Note: the PDK is modified. The flow below ran on IHP SG13G2 with a modified .lib file, in which the cells' delays, pin capacitances and power were randomly rescaled. The results are therefore not those of the original IHP SG13G2. The other PDK files (.lef, .gds, wire RC) are unchanged.

## config.mk

```make
export PLATFORM = ihp-sg13g2
export DESIGN_NAME = rule_grid_seq
export DESIGN_NICKNAME = d
export VERILOG_FILES = /design/src/rtl/rule_grid_seq.sv
export SDC_FILE = /design/constraint.sdc
export NUM_CORES = 1
export LEC_CHECK = 0
export BUFFER_PORTS_ARGS = -buffer_cell sg13g2_buf_2
export CORE_AREA = 25 25 172 175
export CTS_BUF_LIST = sg13g2_buf_16
export CTS_CLUSTER_DIAMETER = 30
export CTS_CLUSTER_SIZE = 7
export DETAILED_ROUTE_END_ITERATION = 8
export DIE_AREA = 0 0 197 200
export LIB_FILES = /design/modified/sg13g2_stdcell_typ_1p20V_25C.lib
export PLACE_DENSITY = 0.87
export SLEW_MARGIN = 20
export SYNTH_ARGS = -nofsm -noshare
export SYNTH_HDL_FRONTEND = slang
export SYNTH_SLANG_ARGS = --single-unit
```

## constraint.sdc

```tcl
create_clock -name clk -period 1.75 [get_ports clk]
set_clock_uncertainty 0.1 [all_clocks]
set_input_delay 0 -clock clk [delete_from_list [all_inputs] [get_ports clk]]
set_output_delay 0 -clock clk [all_outputs]
set_load 0.1 [all_outputs]
```

## src/rtl/rule_grid_seq.sv

```systemverilog
// Sequential fuzzy rule-weight generator: captures one frame of memberships and streams
// the NT x ND rule firing strengths row-major. Optional macro: RULE_GRID_PROD_EN (product t-norm).
module rule_grid_seq #(
  parameter int W  = 16,
  parameter int NT = 3,
  parameter int ND = 3,
  localparam int MX = (NT > ND) ? NT : ND,
  localparam int IW = (MX > 1) ? $clog2(MX) : 1
) (
  input  logic            clk,
  input  logic            rst_n,
  input  logic            mode,
  input  logic            in_valid,
  output logic            in_ready,
  input  logic [NT*W-1:0] mu_t,
  input  logic [ND*W-1:0] mu_d,
  output logic            out_valid,
  input  logic            out_ready,
  output logic [W-1:0]    out_w,
  output logic [IW-1:0]   out_i,
  output logic [IW-1:0]   out_j,
  output logic            out_last
);

  typedef enum logic {IDLE, RUN} state_t;

  state_t        state, state_nxt;
  logic [W-1:0]  lat_t [NT];
  logic [W-1:0]  lat_d [ND];
  logic [IW-1:0] idx_i, idx_j, nxt_i, nxt_j;
  logic [W-1:0]  w_reg, w_nxt, w_min, op_a, op_b;
  logic          last_reg, last_nxt;
  logic          accept, fire, advance, finish;

  assign in_ready  = (state == IDLE);
  assign out_valid = (state == RUN);
  assign accept    = in_valid && in_ready;
  assign fire      = out_valid && out_ready;
  assign advance   = fire && !last_reg;
  assign finish    = fire && last_reg;

  assign out_w    = w_reg;
  assign out_i    = idx_i;
  assign out_j    = idx_j;
  assign out_last = last_reg;

  // NOTE: state registers use non-blocking assignments so every flop samples pre-edge values.
  always_ff @(posedge clk or negedge rst_n) begin
    if (!rst_n) state <= IDLE;
    else        state <= state_nxt;
  end

  // NOTE: every combinational output gets a default first, so no path can infer a latch.
  always_comb begin
    state_nxt = state;
    unique case (state)
      IDLE:    if (accept) state_nxt = RUN;
      RUN:     if (finish) state_nxt = IDLE;
      default: state_nxt = IDLE;
    endcase
  end

  // Row-major successor; i is clamped so the operand lookup never leaves the table on the last beat.
  always_comb begin
    nxt_i = idx_i;
    nxt_j = idx_j + 1'b1;
    if (idx_j == IW'(ND - 1)) begin
      nxt_j = '0;
      if (idx_i != IW'(NT - 1)) nxt_i = idx_i + 1'b1;
    end
  end

  // One t-norm datapath: fed from the live inputs at capture, from the latched frame while running.
  always_comb begin
    op_a     = lat_t[nxt_i];
    op_b     = lat_d[nxt_j];
    last_nxt = (nxt_i == IW'(NT - 1)) && (nxt_j == IW'(ND - 1));
    if (state == IDLE) begin
      op_a     = mu_t[W-1:0];
      op_b     = mu_d[W-1:0];
      last_nxt = (NT == 1) && (ND == 1);
    end
  end

  assign w_min = (op_a < op_b) ? op_a : op_b;

`ifdef RULE_GRID_PROD_EN
  logic         lat_mode, op_mode;
  logic [W-1:0] prod_hi;

  assign op_mode = (state == IDLE) ? mode : lat_mode;
  assign prod_hi = W'(({{W{1'b0}}, op_a} * {{W{1'b0}}, op_b}) >> W);

  // Full-scale operands pass the other side through exactly instead of losing an LSB to truncation.
  always_comb begin
    w_nxt = w_min;
    if (op_mode) begin
      if (op_a == '1)      w_nxt = op_b;
      else if (op_b == '1) w_nxt = op_a;
      else                 w_nxt = prod_hi;
    end
  end

  always_ff @(posedge clk or negedge rst_n) begin
    if (!rst_n)      lat_mode <= 1'b0;
    else if (accept) lat_mode <= mode;
  end
`else
  logic unused_mode;

  assign unused_mode = mode;
  assign w_nxt       = w_min;
`endif

  // NOTE: the latched membership tables are reset too, so an aborted frame leaves no stale data behind.
  always_ff @(posedge clk or negedge rst_n) begin
    if (!rst_n) begin
      for (int k = 0; k < NT; k++) lat_t[k] <= '0;
      for (int k = 0; k < ND; k++) lat_d[k] <= '0;
      idx_i    <= '0;
      idx_j    <= '0;
      w_reg    <= '0;
      last_reg <= 1'b0;
    end else if (accept) begin
      for (int k = 0; k < NT; k++) lat_t[k] <= mu_t[k*W +: W];
      for (int k = 0; k < ND; k++) lat_d[k] <= mu_d[k*W +: W];
      idx_i    <= '0;
      idx_j    <= '0;
      w_reg    <= w_nxt;
      last_reg <= last_nxt;
    end else if (advance) begin
      idx_i    <= nxt_i;
      idx_j    <= nxt_j;
      w_reg    <= w_nxt;
      last_reg <= last_nxt;
    end else if (finish) begin
      last_reg <= 1'b0;
    end
  end

endmodule

```

## ihp-sg13g2_excerpts/config.mk

```make
# Some lines of ihp-sg13g2/config.mk
# The design's config.mk overrides what is set with ?=.
export DONT_USE_CELLS += \
sg13g2_lgcp_1 \
sg13g2_sighold \
sg13g2_slgcp_1 \
sg13g2_dfrbp_2
export IO_PLACER_V ?= Metal2
export IO_PLACER_H ?= Metal3
export CORE_MARGIN ?= 17.5
export PLACE_DENSITY ?= 0.65
export MIN_ROUTING_LAYER    ?= Metal2
export MAX_ROUTING_LAYER    ?= Metal5
```

## ihp-sg13g2_excerpts/tech.lef

```lef
# Some lines of ihp-sg13g2/lef/sg13g2_tech.lef
LAYER Metal1
  TYPE ROUTING ;
  DIRECTION HORIZONTAL ;
  PITCH 0.42 ;
  WIDTH 0.16 ;
END Metal1
LAYER Metal2
  TYPE ROUTING ;
  DIRECTION VERTICAL ;
  PITCH 0.48 ;
  WIDTH 0.20 ;
END Metal2
LAYER Metal3
  TYPE ROUTING ;
  DIRECTION HORIZONTAL ;
  PITCH 0.42 ;
  WIDTH 0.20 ;
END Metal3
LAYER Metal4
  TYPE ROUTING ;
  DIRECTION VERTICAL ;
  PITCH 0.48 ;
  WIDTH 0.20 ;
END Metal4
LAYER Metal5
  TYPE ROUTING ;
  DIRECTION HORIZONTAL ;
  PITCH 0.42 ;
  WIDTH 0.20 ;
END Metal5
# Some lines of ihp-sg13g2/lef/sg13g2_stdcell.lef
SITE CoreSite
  CLASS CORE ;
  SIZE 0.48 BY 3.78 ;
END CoreSite
```

## ihp-sg13g2_excerpts/setRC.tcl

```tcl
# Some lines of ihp-sg13g2/setRC.tcl
# Resistance in kohm and capacitance in pF, per um of wire. Final timing uses extracted values instead.
set_layer_rc -layer Metal2 -resistance 2.53519E-03 -capacitance 1.69121E-04
set_layer_rc -layer Metal3 -resistance 1.54329E-03 -capacitance 1.82832E-04
set_layer_rc -layer Metal4 -resistance 6.31424E-04 -capacitance 1.66454E-04
set_layer_rc -layer Metal5 -resistance 6.84051E-04 -capacitance 8.57431E-05
set_wire_rc -signal -resistance 2.07259E-03 -capacitance 1.73072E-04
set_wire_rc -clock -resistance 2.48603E-03 -capacitance 1.44812E-04
```

## ihp-sg13g2_excerpts/modified/cells.lib

```liberty
/* Modified .lib (not the original IHP SG13G2 values) */
/* Excerpt of the modified library that the flow read. Cells: for some kinds of gate, the type with
   the most total area after synthesis (run 1). It also covers part of the worst setup path after
   synthesis (run 1). Some of that path's arcs have their delay table, with only the index points
   near the path's slews and loads. Of an arc's conditions, only those that set its delay on the
   path are kept. Further tables are examples, with their first few index points only. Other cells,
   attributes and tables are omitted. */
/* /design/modified/sg13g2_stdcell_typ_1p20V_25C.lib (modified) */
library (sg13g2_stdcell_typ_1p20V_25C) {
  delay_model : table_lookup;
  capacitive_load_unit (1,pf);
  leakage_power_unit : "1pW";
  time_unit : "1ns";
  voltage_unit : "1V";
  nom_voltage : 1.2;
  power_lut_template (POWER_7x7ds1) {
    variable_1 : input_transition_time;
    variable_2 : total_output_net_capacitance;
  }
  lu_table_template (TIMING_DELAY_7x7ds1) {
    variable_1 : input_net_transition;
    variable_2 : total_output_net_capacitance;
  }
  power_lut_template (passive_POWER_7x1ds1) {
    variable_1 : input_transition_time;
  }
  cell (sg13g2_a21o_1) {
    area : 12.7008;
    pin (X) {
      direction : "output";
      function : "((A1*A2)+B1)";
      max_capacitance : 0.3;
      timing () {
        related_pin : "A1";
        timing_sense : positive_unate;
        timing_type : combinational;
        when : "!B1";
        cell_rise (TIMING_DELAY_7x7ds1) {
          index_1 ("0.0186, 0.0966, 0.174");
          index_2 ("0.001, 0.0234");
          values ( \
            "0.051692, 0.0969344", \
            "0.0746515, 0.119974", \
            "0.0909229, 0.136964" \
          );
        }
      }
    }
    pin (A1) {
      direction : "input";
      capacitance : 0.00260888;
    }
    pin (A2) {
      direction : "input";
      capacitance : 0.00269505;
    }
    pin (B1) {
      direction : "input";
      capacitance : 0.00252636;
    }
  }
  cell (sg13g2_a21oi_1) {
    area : 9.072;
    cell_leakage_power : 208.348;
    pin (Y) {
      direction : "output";
      function : "!((A1*A2)+B1)";
      max_capacitance : 0.3;
    }
    pin (A1) {
      direction : "input";
      capacitance : 0.00289336;
    }
    pin (A2) {
      direction : "input";
      capacitance : 0.00292751;
    }
    pin (B1) {
      direction : "input";
      capacitance : 0.00276316;
    }
  }
  cell (sg13g2_and2_1) {
    area : 9.072;
    cell_leakage_power : 210.543;
    pin (X) {
      direction : "output";
      function : "(A*B)";
      max_capacitance : 0.3;
      timing () {
        related_pin : "A";
        timing_sense : positive_unate;
        timing_type : combinational;
        cell_rise (TIMING_DELAY_7x7ds1) {
          index_1 ("0.0186, 0.0966");
          index_2 ("0.001, 0.0234, 0.039");
          values ( \
            "0.0358006, 0.0729443, 0.0965439", \
            "0.0531831, 0.0908523, 0.114411" \
          );
        }
      }
    }
    pin (A) {
      direction : "input";
      capacitance : 0.00193235;
    }
    pin (B) {
      direction : "input";
      capacitance : 0.00192745;
    }
  }
  cell (sg13g2_buf_1) {
    area : 7.2576;
    cell_leakage_power : 111.42;
    pin (X) {
      direction : "output";
      function : "A";
      max_capacitance : 0.3;
    }
    pin (A) {
      direction : "input";
      capacitance : 0.00167491;
    }
  }
  cell (sg13g2_buf_4) {
    area : 14.5152;
    pin (X) {
      direction : "output";
      function : "A";
      max_capacitance : 1.2;
      timing () {
        related_pin : "A";
        timing_sense : positive_unate;
        timing_type : combinational;
        cell_rise (TIMING_DELAY_7x7ds1) {
          index_1 ("0.0186, 0.0966");
          index_2 ("0.001, 0.0936");
          values ( \
            "0.0637764, 0.131825", \
            "0.101306, 0.170419" \
          );
        }
      }
    }
    pin (A) {
      direction : "input";
      capacitance : 0.00273959;
    }
  }
  cell (sg13g2_dfrbpq_1) {
    area : 48.9888;
    cell_leakage_power : 755.564;
    pin (Q) {
      direction : "output";
      function : "IQ";
      max_capacitance : 0.3;
      timing () {
        related_pin : "CLK";
        timing_sense : non_unate;
        timing_type : rising_edge;
        cell_fall (TIMING_DELAY_7x7ds1) {
          index_1 ("0.0186, 0.0966");
          index_2 ("0.0648, 0.108");
          values ( \
            "0.279799, 0.368701", \
            "0.314992, 0.403754" \
          );
        }
      }
    }
    pin (CLK) {
      direction : "input";
      capacitance : 0.00315744;
      internal_power () {
        rise_power (passive_POWER_7x1ds1) {
          index_1 ("0.0186, 0.0966, 0.174");
          values ( \
            "0.0110468, 0.0106605, 0.0106869" \
          );
        }
      }
    }
    pin (D) {
      direction : "input";
      capacitance : 0.00161837;
    }
    pin (RESET_B) {
      direction : "input";
      capacitance : 0.00579879;
    }
    ff (IQ,IQN) {
      clear : "RESET_B'";
      clocked_on : "CLK";
      next_state : "D";
    }
  }
  cell (sg13g2_inv_1) {
    area : 5.4432;
    cell_leakage_power : 73.7137;
    pin (Y) {
      direction : "output";
      function : "!(A)";
      max_capacitance : 0.3;
      timing () {
        related_pin : "A";
        timing_sense : negative_unate;
        timing_type : combinational;
        cell_rise (TIMING_DELAY_7x7ds1) {
          index_1 ("0.0186, 0.0966, 0.174");
          index_2 ("0.0234, 0.039, 0.0648");
          values ( \
            "0.0755582, 0.114042, 0.177568", \
            "0.113367, 0.153384, 0.217116", \
            "0.143317, 0.188001, 0.254498" \
          );
        }
      }
    }
    pin (A) {
      direction : "input";
      capacitance : 0.00255203;
    }
  }
  cell (sg13g2_mux2_1) {
    area : 18.144;
    cell_leakage_power : 330.094;
    pin (X) {
      direction : "output";
      function : "(!S*A0)+(S*A1)";
      max_capacitance : 0.3;
      timing () {
        related_pin : "S";
        timing_sense : negative_unate;
        timing_type : combinational;
        when : "(A0 * !A1)";
        cell_fall (TIMING_DELAY_7x7ds1) {
          index_1 ("0.0186, 0.0966, 0.174");
          index_2 ("0.001, 0.0234");
          values ( \
            "0.0817781, 0.120764", \
            "0.101475, 0.140418", \
            "0.114027, 0.1529" \
          );
        }
      }
      internal_power () {
        related_pin : "S";
        rise_power (POWER_7x7ds1) {
          index_1 ("0.0186, 0.0966, 0.174");
          index_2 ("0.001, 0.0234, 0.039");
          values ( \
            "0.00789679, 0.00822791, 0.00825184", \
            "0.00781732, 0.00813166, 0.00818246", \
            "0.00779018, 0.00804292, 0.00809651" \
          );
        }
      }
    }
    pin (A0) {
      direction : "input";
      capacitance : 0.00269713;
    }
    pin (A1) {
      direction : "input";
      capacitance : 0.00279807;
    }
    pin (S) {
      direction : "input";
      capacitance : 0.0048988;
    }
  }
  cell (sg13g2_nand2_1) {
    area : 7.2576;
    cell_leakage_power : 153.554;
    pin (Y) {
      direction : "output";
      function : "!(A*B)";
      max_capacitance : 0.3;
      timing () {
        related_pin : "A";
        timing_sense : negative_unate;
        timing_type : combinational;
        cell_rise (TIMING_DELAY_7x7ds1) {
          index_1 ("0.0186, 0.0966, 0.174");
          index_2 ("0.001, 0.0234, 0.039");
          values ( \
            "0.0111318, 0.0425615, 0.063747", \
            "0.0214157, 0.0634614, 0.0854026", \
            "0.0265479, 0.0800209, 0.104583" \
          );
        }
      }
    }
    pin (A) {
      direction : "input";
      capacitance : 0.00225103;
    }
    pin (B) {
      direction : "input";
      capacitance : 0.00232293;
    }
  }
  cell (sg13g2_nor2_1) {
    area : 7.2576;
    pin (Y) {
      direction : "output";
      function : "!(A+B)";
      max_capacitance : 0.3;
      timing () {
        related_pin : "B";
        timing_sense : negative_unate;
        timing_type : combinational;
        cell_fall (TIMING_DELAY_7x7ds1) {
          index_1 ("0.0186, 0.0966, 0.174");
          index_2 ("0.001, 0.0234, 0.039");
          values ( \
            "0.0125051, 0.0420321, 0.0616803", \
            "0.024622, 0.0682752, 0.0895989", \
            "0.0310899, 0.0878695, 0.112967" \
          );
        }
      }
    }
    pin (A) {
      direction : "input";
      capacitance : 0.00331434;
    }
    pin (B) {
      direction : "input";
      capacitance : 0.00318178;
    }
  }
  cell (sg13g2_nor2b_1) {
    area : 9.072;
    cell_leakage_power : 165.428;
    pin (Y) {
      direction : "output";
      function : "!(A+!B_N)";
      max_capacitance : 0.3;
    }
    pin (A) {
      direction : "input";
      capacitance : 0.00318659;
    }
    pin (B_N) {
      direction : "input";
      capacitance : 0.00246986;
    }
  }
  cell (sg13g2_o21ai_1) {
    area : 9.072;
    cell_leakage_power : 244.415;
    pin (Y) {
      direction : "output";
      function : "!((A1+A2)*B1)";
      max_capacitance : 0.3;
      timing () {
        related_pin : "A1";
        timing_sense : negative_unate;
        timing_type : combinational;
        cell_rise (TIMING_DELAY_7x7ds1) {
          index_1 ("0.0186, 0.0966, 0.174");
          index_2 ("0.001, 0.0234, 0.039");
          values ( \
            "0.05481, 0.183374, 0.271407", \
            "0.0781856, 0.209946, 0.298211", \
            "0.0933849, 0.232687, 0.321275" \
          );
        }
      }
      internal_power () {
        related_pin : "B1";
        rise_power (POWER_7x7ds1) {
          index_1 ("0.0186, 0.0966");
          index_2 ("0.001, 0.0234");
          values ( \
            "0.00243386, 0.00317192", \
            "0.00221345, 0.00283272" \
          );
        }
      }
    }
    pin (A1) {
      direction : "input";
      capacitance : 0.00360756;
    }
    pin (A2) {
      direction : "input";
      capacitance : 0.00357444;
    }
    pin (B1) {
      direction : "input";
      capacitance : 0.0034343;
    }
  }
  cell (sg13g2_or2_1) {
    area : 9.072;
    cell_leakage_power : 220.598;
    pin (X) {
      direction : "output";
      function : "(A+B)";
      max_capacitance : 0.3;
      timing () {
        related_pin : "A";
        timing_sense : positive_unate;
        timing_type : combinational;
        cell_rise (TIMING_DELAY_7x7ds1) {
          index_1 ("0.0186, 0.0966, 0.174");
          index_2 ("0.001, 0.0234");
          values ( \
            "0.030438, 0.0660641", \
            "0.0505064, 0.0864151", \
            "0.0634484, 0.0998266" \
          );
        }
      }
    }
    pin (A) {
      direction : "input";
      capacitance : 0.00227125;
    }
    pin (B) {
      direction : "input";
      capacitance : 0.00211335;
    }
  }
  cell (sg13g2_xnor2_1) {
    area : 14.5152;
    cell_leakage_power : 381.743;
    pin (Y) {
      direction : "output";
      function : "!(A^B)";
      max_capacitance : 0.3;
      timing () {
        related_pin : "A";
        timing_sense : non_unate;
        timing_type : combinational;
        cell_rise (TIMING_DELAY_7x7ds1) {
          index_1 ("0.0186, 0.0966, 0.174");
          index_2 ("0.001, 0.0234");
          values ( \
            "0.0342695, 0.117441", \
            "0.0516208, 0.137707", \
            "0.0623997, 0.155211" \
          );
        }
      }
    }
    pin (A) {
      direction : "input";
      capacitance : 0.00539692;
    }
    pin (B) {
      direction : "input";
      capacitance : 0.00488478;
    }
  }
}
```

# results with the modified .lib
# Word-level counts from Yosys, hierarchy flattened
# Cells that the tools add are included.
[totals]
ff_bits = 118
latch_bits = 0
ram_bits = 0
mem_bits_ro = 0
input_bits = 101
elab_cells = 56
n_memories = 0
[op_classes]
addsub = 2
n_mul = 0
n_div = 0
order_cmp = 3
eq_ne = 4
n_shift = 0
muxes = 25
bitwise_logic = 3
reduce_logical = 8
[ops]
columns = ["op", "n"]
rows = [
  ["$mux 16", 9],
  ["$bmux 16 s2", 2],
  ["$lt 16x16->1", 1],
  ["$mux 2", 7],
  ["$eq 2x2->1 const B", 3],
  ["$ge 3x3->1 const B", 2],
  ["$mux 1", 6],
  ["$not 2->3", 2],
  ["$logic_and 1x1->1", 5],
  ["$add 2x1->2 const B", 2],
  ["$reduce_bool 3->1", 1],
  ["$ne 2x2->1 const B", 1],
  ["$pmux 1 s2", 1],
  ["$reduce_bool 2->1", 1],
  ["$logic_not 1->1", 1],
  ["$not 1->1", 1],
]

# Depth between registers and ports, before layout
# Gate-level depths: netlist (run 1).
[logic_depth]
ltp_word = 12
depth_mapped = 15
mapped_depth_nobuf = 10

# Worst setup path before layout (run 1)
# No wires, ideal clock.
[synth_timing]
path_type = "register to register"
start = "register state, in the netlist out_valid"
end = "register w_reg[11], in the netlist out_w[11]"
setup_time_ns = 0.111
arrival_time_ns = 1.639
required_time_ns = 1.539
setup_slack_ns = -0.100
path_stages_with_launch = 13
path_buffers = 4
period_less_slack_ns = 1.850
path_cell_list = "dfrbpq_1 > buf_2 > inv_1 > buf_1 > a21oi_1 > o21ai_1 > nor2_1 > nor3_1 > a21o_1 > buf_4 > buf_16 > mux2_1 > mux2_1"
[synth_between]
elab_cells_between_ends = 11
classes_between = "1 x order compare; 5 x mux; 1 x bitwise; 4 x reduce/logical"
[synth_lines]
columns = ["element", "line_no", "text"]
rows = [
  ["from (decl)", "27", "state_t state, state_nxt;"],
  ["from (signal assigned)", "50", "else state <= state_nxt;"],
  ["$not 1->1 *", "-", ""],
  ["via in_ready", "14", "output logic in_ready,"],
  ["$logic_and 1x1->1 *", "37", "assign accept = in_valid && in_ready;"],
  ["$mux 16 or $reduce_bool 2->1 (tied branches)", "-", ""],
  ["to (signal assigned)", "129", "w_reg <= w_nxt;"],
  ["to (signal assigned)", "134", "w_reg <= w_nxt;"],
  ["to (decl)", "31", "logic [W-1:0] w_reg, w_nxt, w_min, op_a, op_b;"],
]
# Mark *: on every way through the listed nets, which the timed path passes. The rest lies on a longest branch. The select of a mux whose other input is x is not followed.
# A chain may end at the register's enable or synchronous reset.

# Final worst setup path (run 1)
[layout_timing]
start = "register idx_i[0], in the netlist out_i[0]"
end = "register w_reg[4], in the netlist out_w[4]"
[layout_between]
elab_chain_len = 12
elab_cells_between_ends = 13
classes_between = "1 x add/sub; 1 x order compare; 1 x eq/ne; 9 x mux; 1 x bitwise"
[layout_lines]
columns = ["element", "line_no", "text"]
rows = [
  ["from (decl)", "30", "logic [IW-1:0] idx_i, idx_j, nxt_i, nxt_j;"],
  ["from (signal assigned)", "132", "idx_i <= nxt_i;"],
  ["$add 2x1->2 or $ne 2x2->1 (tied branches)", "69", "if (idx_i != IW'(NT - 1)) nxt_i = idx_i + 1'b1;"],
  ["$mux 2", "69", ""],
  ["$mux 2 *", "67", "if (idx_j == IW'(ND - 1)) begin"],
  ["$not 2->3 (not written as such) *", "75", "op_a = lat_t[nxt_i];"],
  ["$bmux 16 s2 *", "75", ""],
  ["$mux 16 (not written as such) * (2 in a row)", "75", ""],
  ["$mux 16 *", "78", "if (state == IDLE) begin"],
  ["$lt 16x16->1", "85", "assign w_min = (op_a < op_b) ? op_a : op_b;"],
  ["$mux 16 *", "85", ""],
  ["$mux 16", "131", "end else if (advance) begin"],
  ["$mux 16 *", "124", "end else if (accept) begin"],
]
# Mark *: on every way between the ends. The rest lies on a longest branch, timed or not. The select of a mux whose other input is x is not followed.

# The excerpt's cells in the synthesized netlist (run 1)
[synth_cells_by_type]
columns = ["lib_cell", "n", "total_area_um2"]
rows = [
  ["dfrbpq_1", 118, 5780.7],
  ["mux2_1", 166, 3011.9],
  ["o21ai_1", 51, 462.7],
  ["nand2_1", 43, 312.1],
  ["a21oi_1", 31, 281.2],
  ["nor2b_1", 18, 163.3],
  ["buf_1", 22, 159.7],
  ["nor2_1", 21, 152.4],
  ["buf_4", 10, 145.2],
  ["a21o_1", 10, 127.0],
  ["and2_1", 12, 108.9],
  ["inv_1", 16, 87.1],
  ["or2_1", 7, 63.5],
  ["xnor2_1", 2, 29.0],
  ["other types (12)", 95, 1140.9],
  ["all cells", 622, 12025.5],
]

# Slew, load and delay along the worst setup path after synthesis (run 1)
# No wires, ideal clock.
[synth_path_start]
path_type = "register to register"
launch_clock_arrival_ns = 0.0000
[synth_path_arcs]
columns = ["lib_cell", "pins", "edge_in_out", "in_slew_ns", "fanout", "load_pF", "cell_delay_ns", "t_out_ns"]
rows = [
  ["dfrbpq_1", "CLK->Q", "rise->fall", 0.0000, 2, 0.1019, 0.3478, 0.3478],
  ["buf_2", "A->X", "fall->fall", 0.2911, 5, 0.0117, 0.1462, 0.4940],
  ["inv_1", "A->Y", "fall->rise", 0.0376, 10, 0.0274, 0.0948, 0.5888],
  ["buf_1", "A->X", "rise->rise", 0.1058, 10, 0.1249, 0.3912, 0.9800],
  ["a21oi_1", "A1->Y", "rise->fall", 0.4622, 3, 0.0092, 0.1238, 1.1038],
  ["o21ai_1", "A1->Y", "fall->rise", 0.0923, 2, 0.0065, 0.1092, 1.2130],
  ["nor2_1", "B->Y", "rise->fall", 0.0858, 1, 0.0033, 0.0272, 1.2402],
  ["nor3_1", "B->Y", "fall->rise", 0.0176, 1, 0.0026, 0.0486, 1.2888],
  ["a21o_1", "A1->X", "rise->rise", 0.0415, 1, 0.0029, 0.0622, 1.3510],
  ["buf_4", "A->X", "rise->rise", 0.0181, 3, 0.0206, 0.0780, 1.4290],
  ["buf_16", "A->X", "rise->rise", 0.0340, 10, 0.0447, 0.0649, 1.4938],
  ["mux2_1", "S->X", "rise->fall", 0.0232, 1, 0.0028, 0.0860, 1.5798],
  ["mux2_1", "A1->X", "fall->fall", 0.0209, 1, 0.0016, 0.0590, 1.6388],
]
[synth_path_end]
arrival_time_ns = 1.6388
required_time_ns = 1.5388
setup_slack_ns = -0.1000

# results with the modified .lib
==> metrics.md, run 1 <==
| Metric | Value |
|---|---|
| ANT nets after route | `0` |
| PD cells | `around 1200 nW/um^2` |
| Antenna diodes | `0` |
| Worst EP arrival | `between 1.5 and 2 ns` |
| Clock Path Buffers | `3` |
| Final period util | `104%` |
| GPL Wtd Cong | `roughly 0.5` |
| Die ar. | `roughly 39000 sq um` |
| Fin. Hold Viols | `0` |
| Area leader, netlist | `dfrbpq_1` |
| Synth-to-layout area growth | `45.1%` |
| Syn Std Cell Area | `12000 sq um` |
| Share of cells above drive strength 1 | `approximately 22%` |
| Iter 0 DRT Violations | `about 800` |
| Distinct cells, synth | `26` |
| Metal3 WL | `between 10000 and 15000 um` |
| Yosys reg bits | `118` |
| DP Cell Count | `slightly below 800` |
| Drt total wl | `~37000 um` |
| Hold WC Path Type | `flop to flop` |
| Buf/Inv on CP | `4` |
| Vias in the first global route | `6639` |
| Hold Crit Start | `out_w[0]$_DFFE_PN0P_` |
| Metal4 Wirelength | `6270 um` |
| CTS sink count | `118` |
| Tot Pwr | `about 21 mW` |
| Setup TNS after final layout | `-0.111 ns` |
| Io pins | `between 100 and 150` |
| Worst setup EP type | `flop` |
| Reg2reg start | `out_i[0]$_DFFE_PN0P_` |
| Synth Net Count | `~720` |
| Synthesis Warnings | `1` |
| Worst path slowest cell | `dfrbpq_2` |
| Top cells by area, synth | `dfrbpq_1, mux2_1, o21ai_1, nand2_1, a21oi_1` |
| Detailed Place HPWL | `21900 um` |
| Clk slew on worst S/H paths | `around 0.020 ns` |
| CP peak stage delay | `0.20 ns` |
| # DRC | `0` |
| Util after Layout | `between 80% and 90%` |
| R2R cell count | `14` |
| Horiz. Die Dim | `197 um` |
| Via count | `around 7000` |
| Top Metal Used | `Metal5` |
| Final net count | `~1100` |
| Max rail drop VDD | `21.1 mV` |
| Largest net degree at the start of global routing | `17` |
| Critical path cell sequence | `buf_1, nand3b_1, o21ai_1, buf_2, buf_1, a21oi_1, a22oi_1, a21oi_1, o21ai_1, a21oi_1, a21o_2, buf_4, mux2_1, o21ai_1` |
| Endpoints failing setup | `3` |
| Syn Area/Cell | `19.3 sq um` |
| Worst-path maximum fanout | `8` |
| CTS tree | `done` |
| Starting density of the core | `between 50% and 60%` |
| Leakage | `642 nW` |
| DRT Metal2 WL | `around 18000 um` |
| CORE AREA | `around 22000 sq um` |
| Critical path startpoint category | `flop` |
| Status | `finished with violations` |
| Fin worst setup slack | `-0.0783 ns` |
| WHS Path Cells | `2` |
| WS Path Type | `flop to flop` |
| Placed Area | `around 13000 sq um` |
| Most frequent cells in the layout | `mux2_1, buf_2, dfrbpq_1` |
| Avg Vias per Cell | `around 7.2` |
| Max-cap violations | `0` |
| Final Critical Period | `~1.8 ns` |
| CP required | `1.74 ns` |
| # rows | `39` |
| Post-Layout Cell Count | `roughly 960` |
| Initial antenna violation count | `0` |
| GRT Residual Overflow | `0` |
| Cts bufs inserted | `49` |
| Reg2Reg Setup Slack | `-0.08 ns` |
| Mapped Cells | `between 600 and 700` |
| Pre-Repair DR Iteration Count | `5` |
| Slew HR | `88.3%` |
| Post-DR wirelength/cell | `between 30 and 40 um` |
| Fillcell total | `660` |
| Commonest non-fill, non-tap cell in the layout | `mux2_1` |
| Post-route cell area | `between 15000 and 20000 sq um` |
| Worst Max-Slew Pin Slew | `just under 0.3 ns` |
| DP Worst Slack | `roughly 0.08 ns` |
| First-pass GRT wire length | `between 50000 and 60000 um` |
| Fin. max-slew vios | `0` |
| Clock Latency Late Sink | `between 0.2 and 0.25 ns` |
| Failing checks | `max-fanout violations, negative setup slack` |
| Root buffer cell | `buf_16` |
| Post-synthesis sequential area ratio | `48.1%` |
| Top Family by Delay on Critical Path | `compound AO/OA/AOI/OAI gates` |
| IO buf count | `122` |
| Hold Path End | `out_w[0]$_DFFE_PN0P_` |
| Tap cells | `0` |
| Final hold slack | `0.133 ns` |
| Fmax | `roughly 550 MHz` |
| CTS H-Tree Depth | `5` |
| R2R Path End | `out_w[4]$_DFFE_PN0P_` |
| Yosys top cell area share | `between 40 and 50%` |
| GRT Resource Usage Total | `a little under an eighth` |
| Die Height | `about 200 um` |
| Max-fanout violation count | `1` |
==> worst max-delay path by stage <==
stage	end	depth (start not counted)	from
after floorplan	out_w[11]$_DFFE_PN0P_	15	out_j[0]$_DFFE_PN0P_
after global placement	out_w[4]$_DFFE_PN0P_	12	out_j[1]$_DFFE_PN0P_
after detailed placement	out_w[4]$_DFFE_PN0P_	12	out_j[1]$_DFFE_PN0P_
after CTS	out_w[4]$_DFFE_PN0P_	12	out_j[1]$_DFFE_PN0P_
after global routing	out_w[4]$_DFFE_PN0P_	14	out_i[0]$_DFFE_PN0P_
final	out_w[4]$_DFFE_PN0P_	14	out_i[0]$_DFFE_PN0P_
==> kinds of logic after synthesis <==
kind of cell | count (synthesis) | synth area share [%]
AO/OA/AOI/OAI | 115 | 9.74
XOR/XNOR | 2 | 0.241
buffers and inverters | 65 | 4.83
flip-flops | 118 | 48.1
multiplexers | 170 | 26.3
AND/OR/NAND/NOR | 152 | 10.8
==> cells in the mapped netlist <==
cell type	instances
mux2_1	166
dfrbpq_1	118
o21ai_1	51
nand2_1	43
a21oi_1	31
buf_1	22
nor2_1	21
nor2b_1	18
nand2b_1	17
inv_1	16
nand3_1	16
buf_2	15
a221oi_1	14
and2_1	12
a21o_1	10
buf_4	10
a22oi_1	9
nor3_1	8
or2_1	7
and3_1	6
mux4_1	4
nand3b_1	2
or3_1	2
xnor2_1	2
buf_16	1
inv_2	1
==> routing by layer <==
layer	track usage, %	up-vias
Metal4	3.13	24
Metal3	14.7	661
Metal1	-	2993
Metal2	32.7	3229
Metal5	0	-
==> final cells by class <==
type / instances / area, sq um / share of cell area (%)
flip-flops and latches: 118 / 5790 / 33.2
multi-input cells: 439 / 5680 / 32.6
clock buffers: 49 / 2220 / 12.7
repair buffers: 326 / 3600 / 20.6
inverters: 17 / 98.0 / 0.562
clock inverters: 10 / 54.4 / 0.312
==> tightest hold or removal path, stage by stage, from the launching register on <==
cell	delay, ns
dfrbpq_1	0.16
nand2_1	0.02
nand3_1	0.02
==> state kept, by name (all words and copies together), names as in the netlist <==
register / cells
lat_d: 48
lat_t: 48
out_w: 16
out_i: 2
out_j: 2
out_last: 1
out_valid: 1
==> power breakdown <==
group          switching [mW]  internal [mW]
sequential              0.686           5.55
combinational            4.16           3.76
clock                    1.28           5.98
==> what timing repair did <==
| action | CTS | global route |
|---|---|---|
| hold endpoints to repair | 120 | 0 |
| setup endpoints to repair | 0 | 14 |
| setup buffers | 0 | 15 |
| gates resized for setup | 0 | 28 |
| hold buffers | 100 | 0 |
Note: power is estimated with default switching activity, not from simulation.
==> inputs of run 2 (changes only) <==
Settings changed: ABC_AREA from default to 1, CORE_AREA 25 25 172 175 to 25 25 169 172, DIE_AREA 0 0 197 200 to 0 0 194 197.
# results with the modified .lib
==> run 2 against run 1 <==
The flow finishes with violations (max-fanout violations). Non-clock buffer count is 26 lower. Global-route usage is 0.21 points higher. Sequential power is 4.6% lower. Setup slack better by 0.28 ns. Critical endpoint is now out_w[3]$_DFFE_PN0P_. Largest power group is now the clock network. Highest routed layer unchanged.
==> metrics.md, run 2 <==
| Metric | Value |
|---|---|
| Final period util | `about nine tenths` |
| Antenna diodes | `0` |
| DRT Metal2 WL | `approximately 18000 um` |
| Flop pwr share | `30.3%` |
| Tap cells | `0` |
| Drt total wl | `roughly 35000 um` |
| Clk pwr share | `about 37%` |
| CP required | `1.77 ns` |
| DP Cell Count | `between 800 and 900` |
| Setup TNS after final layout | `0 ns` |
| Leakage | `approximately 640 nW` |
| ANT nets after route | `0` |
| Vias in the first global route | `roughly 6700` |
| Buf/Inv on CP | `5` |
| Share of cells above drive strength 1 | `18.5%` |
| Clock Latency Late Sink | `approximately 0.23 ns` |
| Area leader, netlist | `dfrbpq_1` |
| Max-cap violations | `0` |
| Most frequent cell after synthesis | `nand2_1` |
| Final Critical Period | `1.55 ns` |
| Worst-path maximum fanout | `8` |
| Distinct cells, synth | `24` |
| Top Metal Used | `Metal5` |
| Cell mode on critical path | `nand2_1` |
| Critical path cell sequence | `inv_4, nor2_2, nand3_1, nand2_2, buf_1, buf_1, a21oi_1, o21ai_1, nand3_1, nand3_1, o21ai_1, nor2_1, nand2b_1, inv_1, nand2_2, nand2_2, buf_1, nand2_1, nand2_1, nand2_1, nand2_1` |
| RSZ-0062 raised after global routing | `false` |
| Critical path startpoint category | `flop` |
| Synth top cells by count | `nand2_1, dfrbpq_1, nand3_1` |
| Commonest non-fill, non-tap cell in the layout | `nand2_1` |
| CTS sink count | `around 120` |
| Endpoints failing setup | `0` |
| Syn Area/Cell | `16.0 sq um` |
| Worst path slowest cell | `dfrbpq_1` |
| GPL Wtd Cong | `between 0.5 and 0.6` |
| Switching share of power | `between 20% and 30%` |
| Via count | `6805` |
| Top_reg_cell synth | `dfrbpq_1` |
| Die ar. | `around 38000 sq um` |
| Synthesis Warnings | `1` |
| GRT Residual Overflow | `0` |
| Yosys top cell area share | `roughly half` |
| Horiz. Die Dim | `slightly below 200 um` |
| Status | `finished with violations` |
| CTS resizes | `0` |
| Clock Path Buffers | `3` |
| CTS H-Tree Depth | `5` |
| Worst EP arrival | `approximately 1.6 ns` |
| Pre-Repair DR Iteration Count | `4` |
| Max-fanout violation count | `1` |
| Reg area | `roughly 5800 sq um` |
| Worst Max-Slew Pin Slew | `around 0.26 ns` |
| Io pins | `approximately 120` |
| CP peak stage delay | `approximately 0.28 ns` |
| Post-Layout Cell Count | `1034` |
| Fin. max-slew vios | `0` |
| Top cells by area, synth | `dfrbpq_1, nand2_1, mux2_1, nand3_1, o21ai_1` |
| WS Path Type | `flop to flop` |
| Initial antenna violation count | `0` |
| CORE AREA | `20600 sq um` |
| Max rail drop VDD | `~23 mV` |
| Syn Std Cell Area | `around 11000 sq um` |
| Slew HR | `roughly 90%` |
| Iter 0 DRT Violations | `roughly 840` |
| Fin. Hold Viols | `0` |
| # rows | `38` |
| Multi-input logic area | `4670 sq um` |
| Post-DR wirelength/cell | `about 34 um` |
| Detailed Place HPWL | `between 15000 and 20000 um` |
| IO buf count | `around 120` |
| Avg Vias per Cell | `about 6.6` |
| # DRC | `0` |
| Most frequent cells in the layout | `nand2_1, buf_2, dfrbpq_1` |
| Fmax | `approximately 650 MHz` |
| Synth-to-layout area growth | `43.9%` |
| Starting density of the core | `between 50 and 60%` |
| Failing checks | `max-fanout violations` |
| Synth Net Count | `between 800 and 900` |
| Metal4 Wirelength | `about 3900 um` |
| Metal3 WL | `approximately 13000 um` |
| CTS tree | `done` |
| GRT Resource Usage Total | `between 10 and 15%` |
| Root buffer cell | `buf_16` |
| Hold WC Path Type | `input pin to asynchronous set/reset pin` |
| First-pass GRT wire length | `51900 um` |
| Internal power | `13.8 mW` |
| Die Height | `197 um` |
| Final net count | `around 1100` |
| Sw Pwr | `5.74 mW` |
| Worst setup EP type | `flop` |
| Clk slew on worst S/H paths | `roughly 0.020 ns` |
| Post-synthesis sequential area ratio | `about half` |
| Largest net degree at the start of global routing | `17` |
| Mapped Cells | `approximately 700` |
| Top Family by Delay on Critical Path | `simple AND/OR/NAND/NOR gates` |
| Cts bufs inserted | `49` |
| Fillcell total | `between 600 and 700` |
| PD cells | `around 1200 nW/um^2` |
| Yosys reg bits | `roughly 120` |
| Combinational share of power | `about 33%` |
-- run 2: cell types whose count changed in the layout (fill, tap and decap cells not counted), sizes merged, moves of 12 or more --
cell / before / now
nand2: 43 / 228
and2: 12 / 0
nor2b: 18 / 1
a21oi: 31 / 13
buf: 275 / 248
nand3: 16 / 72
mux2: 166 / 62
o21ai: 51 / 64
inv: 27 / 76
-- run 2: what timing repair did --
| item | in CTS | in global routing |
|---|---|---|
| endpoints found under the setup margin | 0 | 0 |
| hold buffers | 101 | 0 |
| endpoints found under the hold margin | 118 | 0 |
| setup buffers | 0 | 0 |
-- run 2: metrics by stage --
step	area [sq um]	setup slack, ns	utilization [%]	hold WS (ns)	total power, mW
after floorplan	11400	0.202	-	-0.0259	10.7
after global placement	12500	0.366	60.6	0.0279	11.3
after detailed placement	12500	0.337	60.6	0.0310	11.5
after CTS	16400	0.293	79.7	0.0148	19.1
after global routing	16400	0.0823	79.7	0.0210	20.4
final	16400	0.202	79.7	0.00998	19.6
-- run 2: path summary, 6_finish.rpt --
check | slack, ns | start | end | cells past startpoint
max in group asynchronous | 1.01 | rst_n | lat_d[44]$_DFFE_PN0P_ | 4
min reg2reg | 0.12 | out_w[2]$_DFFE_PN0P_ | out_w[2]$_DFFE_PN0P_ | 2
max | 0.20 | out_j[1]$_DFFE_PN0P_ | out_w[3]$_DFFE_PN0P_ | 21
min in group clk | 0.12 | out_w[2]$_DFFE_PN0P_ | out_w[2]$_DFFE_PN0P_ | 2
max reg2reg | 0.20 | out_j[1]$_DFFE_PN0P_ | out_w[3]$_DFFE_PN0P_ | 21
min | 0.01 | rst_n | out_w[13]$_DFFE_PN0P_ | 2
-- run 2: power groups by stage --
stage | sequential [mW] | combinational [mW] | clock, mW
floorplan | 6.42 | 4.27 | 0
global placement | 5.84 | 5.45 | 0
detailed placement | 5.85 | 5.62 | 0
CTS | 5.87 | 6.02 | 7.19
global route | 6.02 | 7.00 | 7.38
finish | 5.95 | 6.38 | 7.27
-- run 2: layout make-up --
type,count,area share [%]
timing repair buffer,300,20.2
sequential,118,35.2
clock inverter,10,0.331
clock buffer,49,13.5
multi-input combinational,491,28.5
inverter,66,2.29
-- run 2: logic make-up after synthesis --
group / synth area share, %
muxes: 9.86
DFF: 50.6
AOI/OAI and AO/OA: 6.93
and+or+nand+nor: 24.2
buffers and inverters: 8.41
-- run 2: worst reg2reg max path: cells and delay by family (launching register included) --
family	cells	stage delay [ns]
AOI/OAI and AO/OA	3	0.14
buffers and inverters	5	0.46
DFF	1	0.28
and+or+nand+nor	13	0.47
-- run 2: metal layers --
metal	track usage (%)	vias up
Metal3	16.6	539
Metal1	-	3069
Metal4	1.54	8
Metal2	32.4	3189
Metal5	0	-
==> inputs of run 3 (changes only) <==
Settings changed: CORE_AREA 25 25 169 172 to 18 18 170 158, DIE_AREA 0 0 194 197 to 0 0 188 176.
# results with the modified .lib
==> run 3 against run 2 <==
The flow still finishes with violations (max-fanout violations). Utilization down 0.23 points. Die area decreased by 13%. Sequential share of layout area up 0.058 points. Hold slack improved by 0.056 ns. Critical endpoint unchanged. Largest power group unchanged. Highest routed layer unchanged.
==> metrics.md, run 3 (same netlist as run 2, synthesis figures left out) <==
| Metric | Value |
|---|---|
| Vias in the first global route | `about 6600` |
| Fillcell total | `669` |
| Max rail drop VDD | `around 31 mV` |
| Metal4 Wirelength | `around 4300 um` |
| Metal3 WL | `about 13000 um` |
| Worst-path maximum fanout | `8` |
| Largest net degree at the start of global routing | `17` |
| Setup TNS after final layout | `0 ns` |
| GRT Residual Overflow | `0` |
| CTS tree | `done` |
| Die Height | `176 um` |
| Initial antenna violation count | `0` |
| Fmax | `643 MHz` |
| Clock Latency Late Sink | `around 0.24 ns` |
| GPL Wtd Cong | `roughly 0.54` |
| Failing checks | `max-fanout violations` |
| Clock Path Buffers | `3` |
| ANT nets after route | `0` |
| Clk slew on worst S/H paths | `approximately 0.02 ns` |
| Fin worst setup slack | `0.195 ns` |
| Root buffer cell | `buf_16` |
| Worst Max-Slew Pin Slew | `approximately 0.27 ns` |
| Post-CTS Setup Repair Bufs | `0` |
| Placed Area | `approximately 13000 sq um` |
| Antenna diodes | `0` |
| Most frequent cells in the layout | `nand2_1, buf_2, dfrbpq_1` |
| Io pins | `approximately 120` |
| # rows | `36` |
| CTS H-Tree Depth | `5` |
| Iter 0 DRT Violations | `approximately 650` |
| Final Critical Period | `between 1.5 and 2 ns` |
| RSZ-0062 raised after global routing | `false` |
| # DRC | `0` |
| Hold WC Path Type | `input pin to asynchronous set/reset pin` |
| Final period util | `~89%` |
| Leakage | `around 640 nW` |
| Starting density of the core | `roughly 55%` |
| Fin. Hold Viols | `0` |
| Avg Vias per Cell | `roughly 6.6` |
| Max-fanout violation count | `1` |
| WS Path Type | `flop to flop` |
| Max-cap violations | `0` |
| Worst EP arrival | `1.57 ns` |
| Cts bufs inserted | `a little under 50` |
| Post-route cell area | `approximately 16000 sq um` |
| Synth-to-layout area growth | `43.7%` |
| Share of cells above drive strength 1 | `a little under a fifth` |
| PD cells | `~1200 nW/um^2` |
| Worst setup EP type | `flop` |
| GRT Resource Usage Total | `about 14%` |
| Via count | `approximately 7000` |
| Horiz. Die Dim | `about 190 um` |
| Fin. max-slew vios | `0` |
| Post-DR wirelength/cell | `33.0 um` |
| Status | `finished with violations` |
| CORE AREA | `20600 sq um` |
| Tap cells | `0` |
| Detailed Place HPWL | `between 15000 and 20000 um` |
| DP Worst Slack | `0.346 ns` |
| DRT Metal2 WL | `roughly 17000 um` |
| Die ar. | `around 33000 sq um` |
| IO buf count | `~120` |
| Slew HR | `around nine tenths` |
| Commonest non-fill, non-tap cell in the layout | `nand2_1` |
| Critical path startpoint category | `flop` |
| Pre-Repair DR Iteration Count | `5` |
| CP required | `approximately 1.8 ns` |
| Drt total wl | `between 30000 and 40000 um` |
| Final net count | `roughly 1100` |
| First-pass GRT wire length | `51100 um` |
| CTS sink count | `~120` |
| Endpoints failing setup | `0` |
==> run 3: cell types whose count changed in the layout (fill, tap and decap cells not counted) <==
cell / before / now
buf_1: 74 / 77
dlygate4sd3_1: 101 / 98
==> run 3: area by class of cell <==
type	count	area, sq um	share of cell area [%]
clock buffer	49	2220	13.6
clock inverter	10	54.4	0.332
inverter	66	376	2.29
multi-input combinational	491	4670	28.5
sequential	118	5780	35.2
timing repair buffer	300	3290	20.1
==> run 3: final timing paths <==
path                                           start                    end  cells after the start  slack, ns
min in group clk                out_w[0]$_DFFE_PN0P_   out_w[0]$_DFFE_PN0P_                      2       0.12
max in group asynchronous                      rst_n  lat_d[39]$_DFFE_PN0P_                      4       0.89
worst min-delay path                           rst_n  lat_d[43]$_DFFE_PN0P_                      2       0.07
worst max register to register  out_j[1]$_DFFE_PN0P_   out_w[3]$_DFFE_PN0P_                     25       0.19
worst min register to register  out_w[0]$_DFFE_PN0P_   out_w[0]$_DFFE_PN0P_                      2       0.12
worst max-delay path            out_j[1]$_DFFE_PN0P_   out_w[3]$_DFFE_PN0P_                     25       0.19
==> run 3: critical path, cell delays in order, from the launching register on <==
cell and delay (ns):
dfrbpq_1 0.24, buf_1 0.19, nor2_2 0.08, buf_1 0.12, nand2_1 0.03, nand3_1 0.04
a21oi_1 0.13, nand3_1 0.05, nand2_1 0.02, inv_1 0.02, nand2_1 0.01, nand2_1 0.03
nand2_1 0.01, nand2_1 0.02, nand2_1 0.02, nand2_1 0.02, nand2_1 0.01, nand2_1 0.02
nand2_1 0.02, nand2_2 0.03, nand2_2 0.03, buf_1 0.12, nand2_1 0.03, nand2_1 0.01
nand2_1 0.02, nand2_1 0.01
==> run 3: where the power goes <==
part / internal [mW] / switching [mW] / total, mW
sequential: 5.45 / 0.488 / 5.93
combinational: 2.39 / 3.93 / 6.32
clock: 5.98 / 1.28 / 7.25
total: 13.8 / 5.69 / 19.5
==> run 3: metal layers <==
metal	global-route usage [%]	up-vias	part of all wire (%)
Metal3	18.3	557	38
Metal5	0	-	0.13
Metal1	-	3059	-
Metal4	2.52	6	13
Metal2	37.1	3185	49
==> run 3: what timing repair did <==
action	in CTS	in global routing
gates resized for setup	0	0
hold endpoints to repair	118	0
hold buffers	98	0
==> run 3: metrics by stage <==
| stage | utilization, % | hold WS [ns] | power (mW) | instances |
|---|---|---|---|---|
| after global routing | 79.5 | 0.0312 | 20.3 | 1034 |
| after CTS | 79.5 | 0.0255 | 19.0 | 1034 |
| after global placement | 60.7 | 0.0287 | 11.3 | 877 |
| after floorplan | - | -0.0259 | 10.7 | 713 |
| final | 79.5 | 0.0661 | 19.5 | 1034 |
| after detailed placement | 60.7 | 0.0321 | 11.5 | 877 |
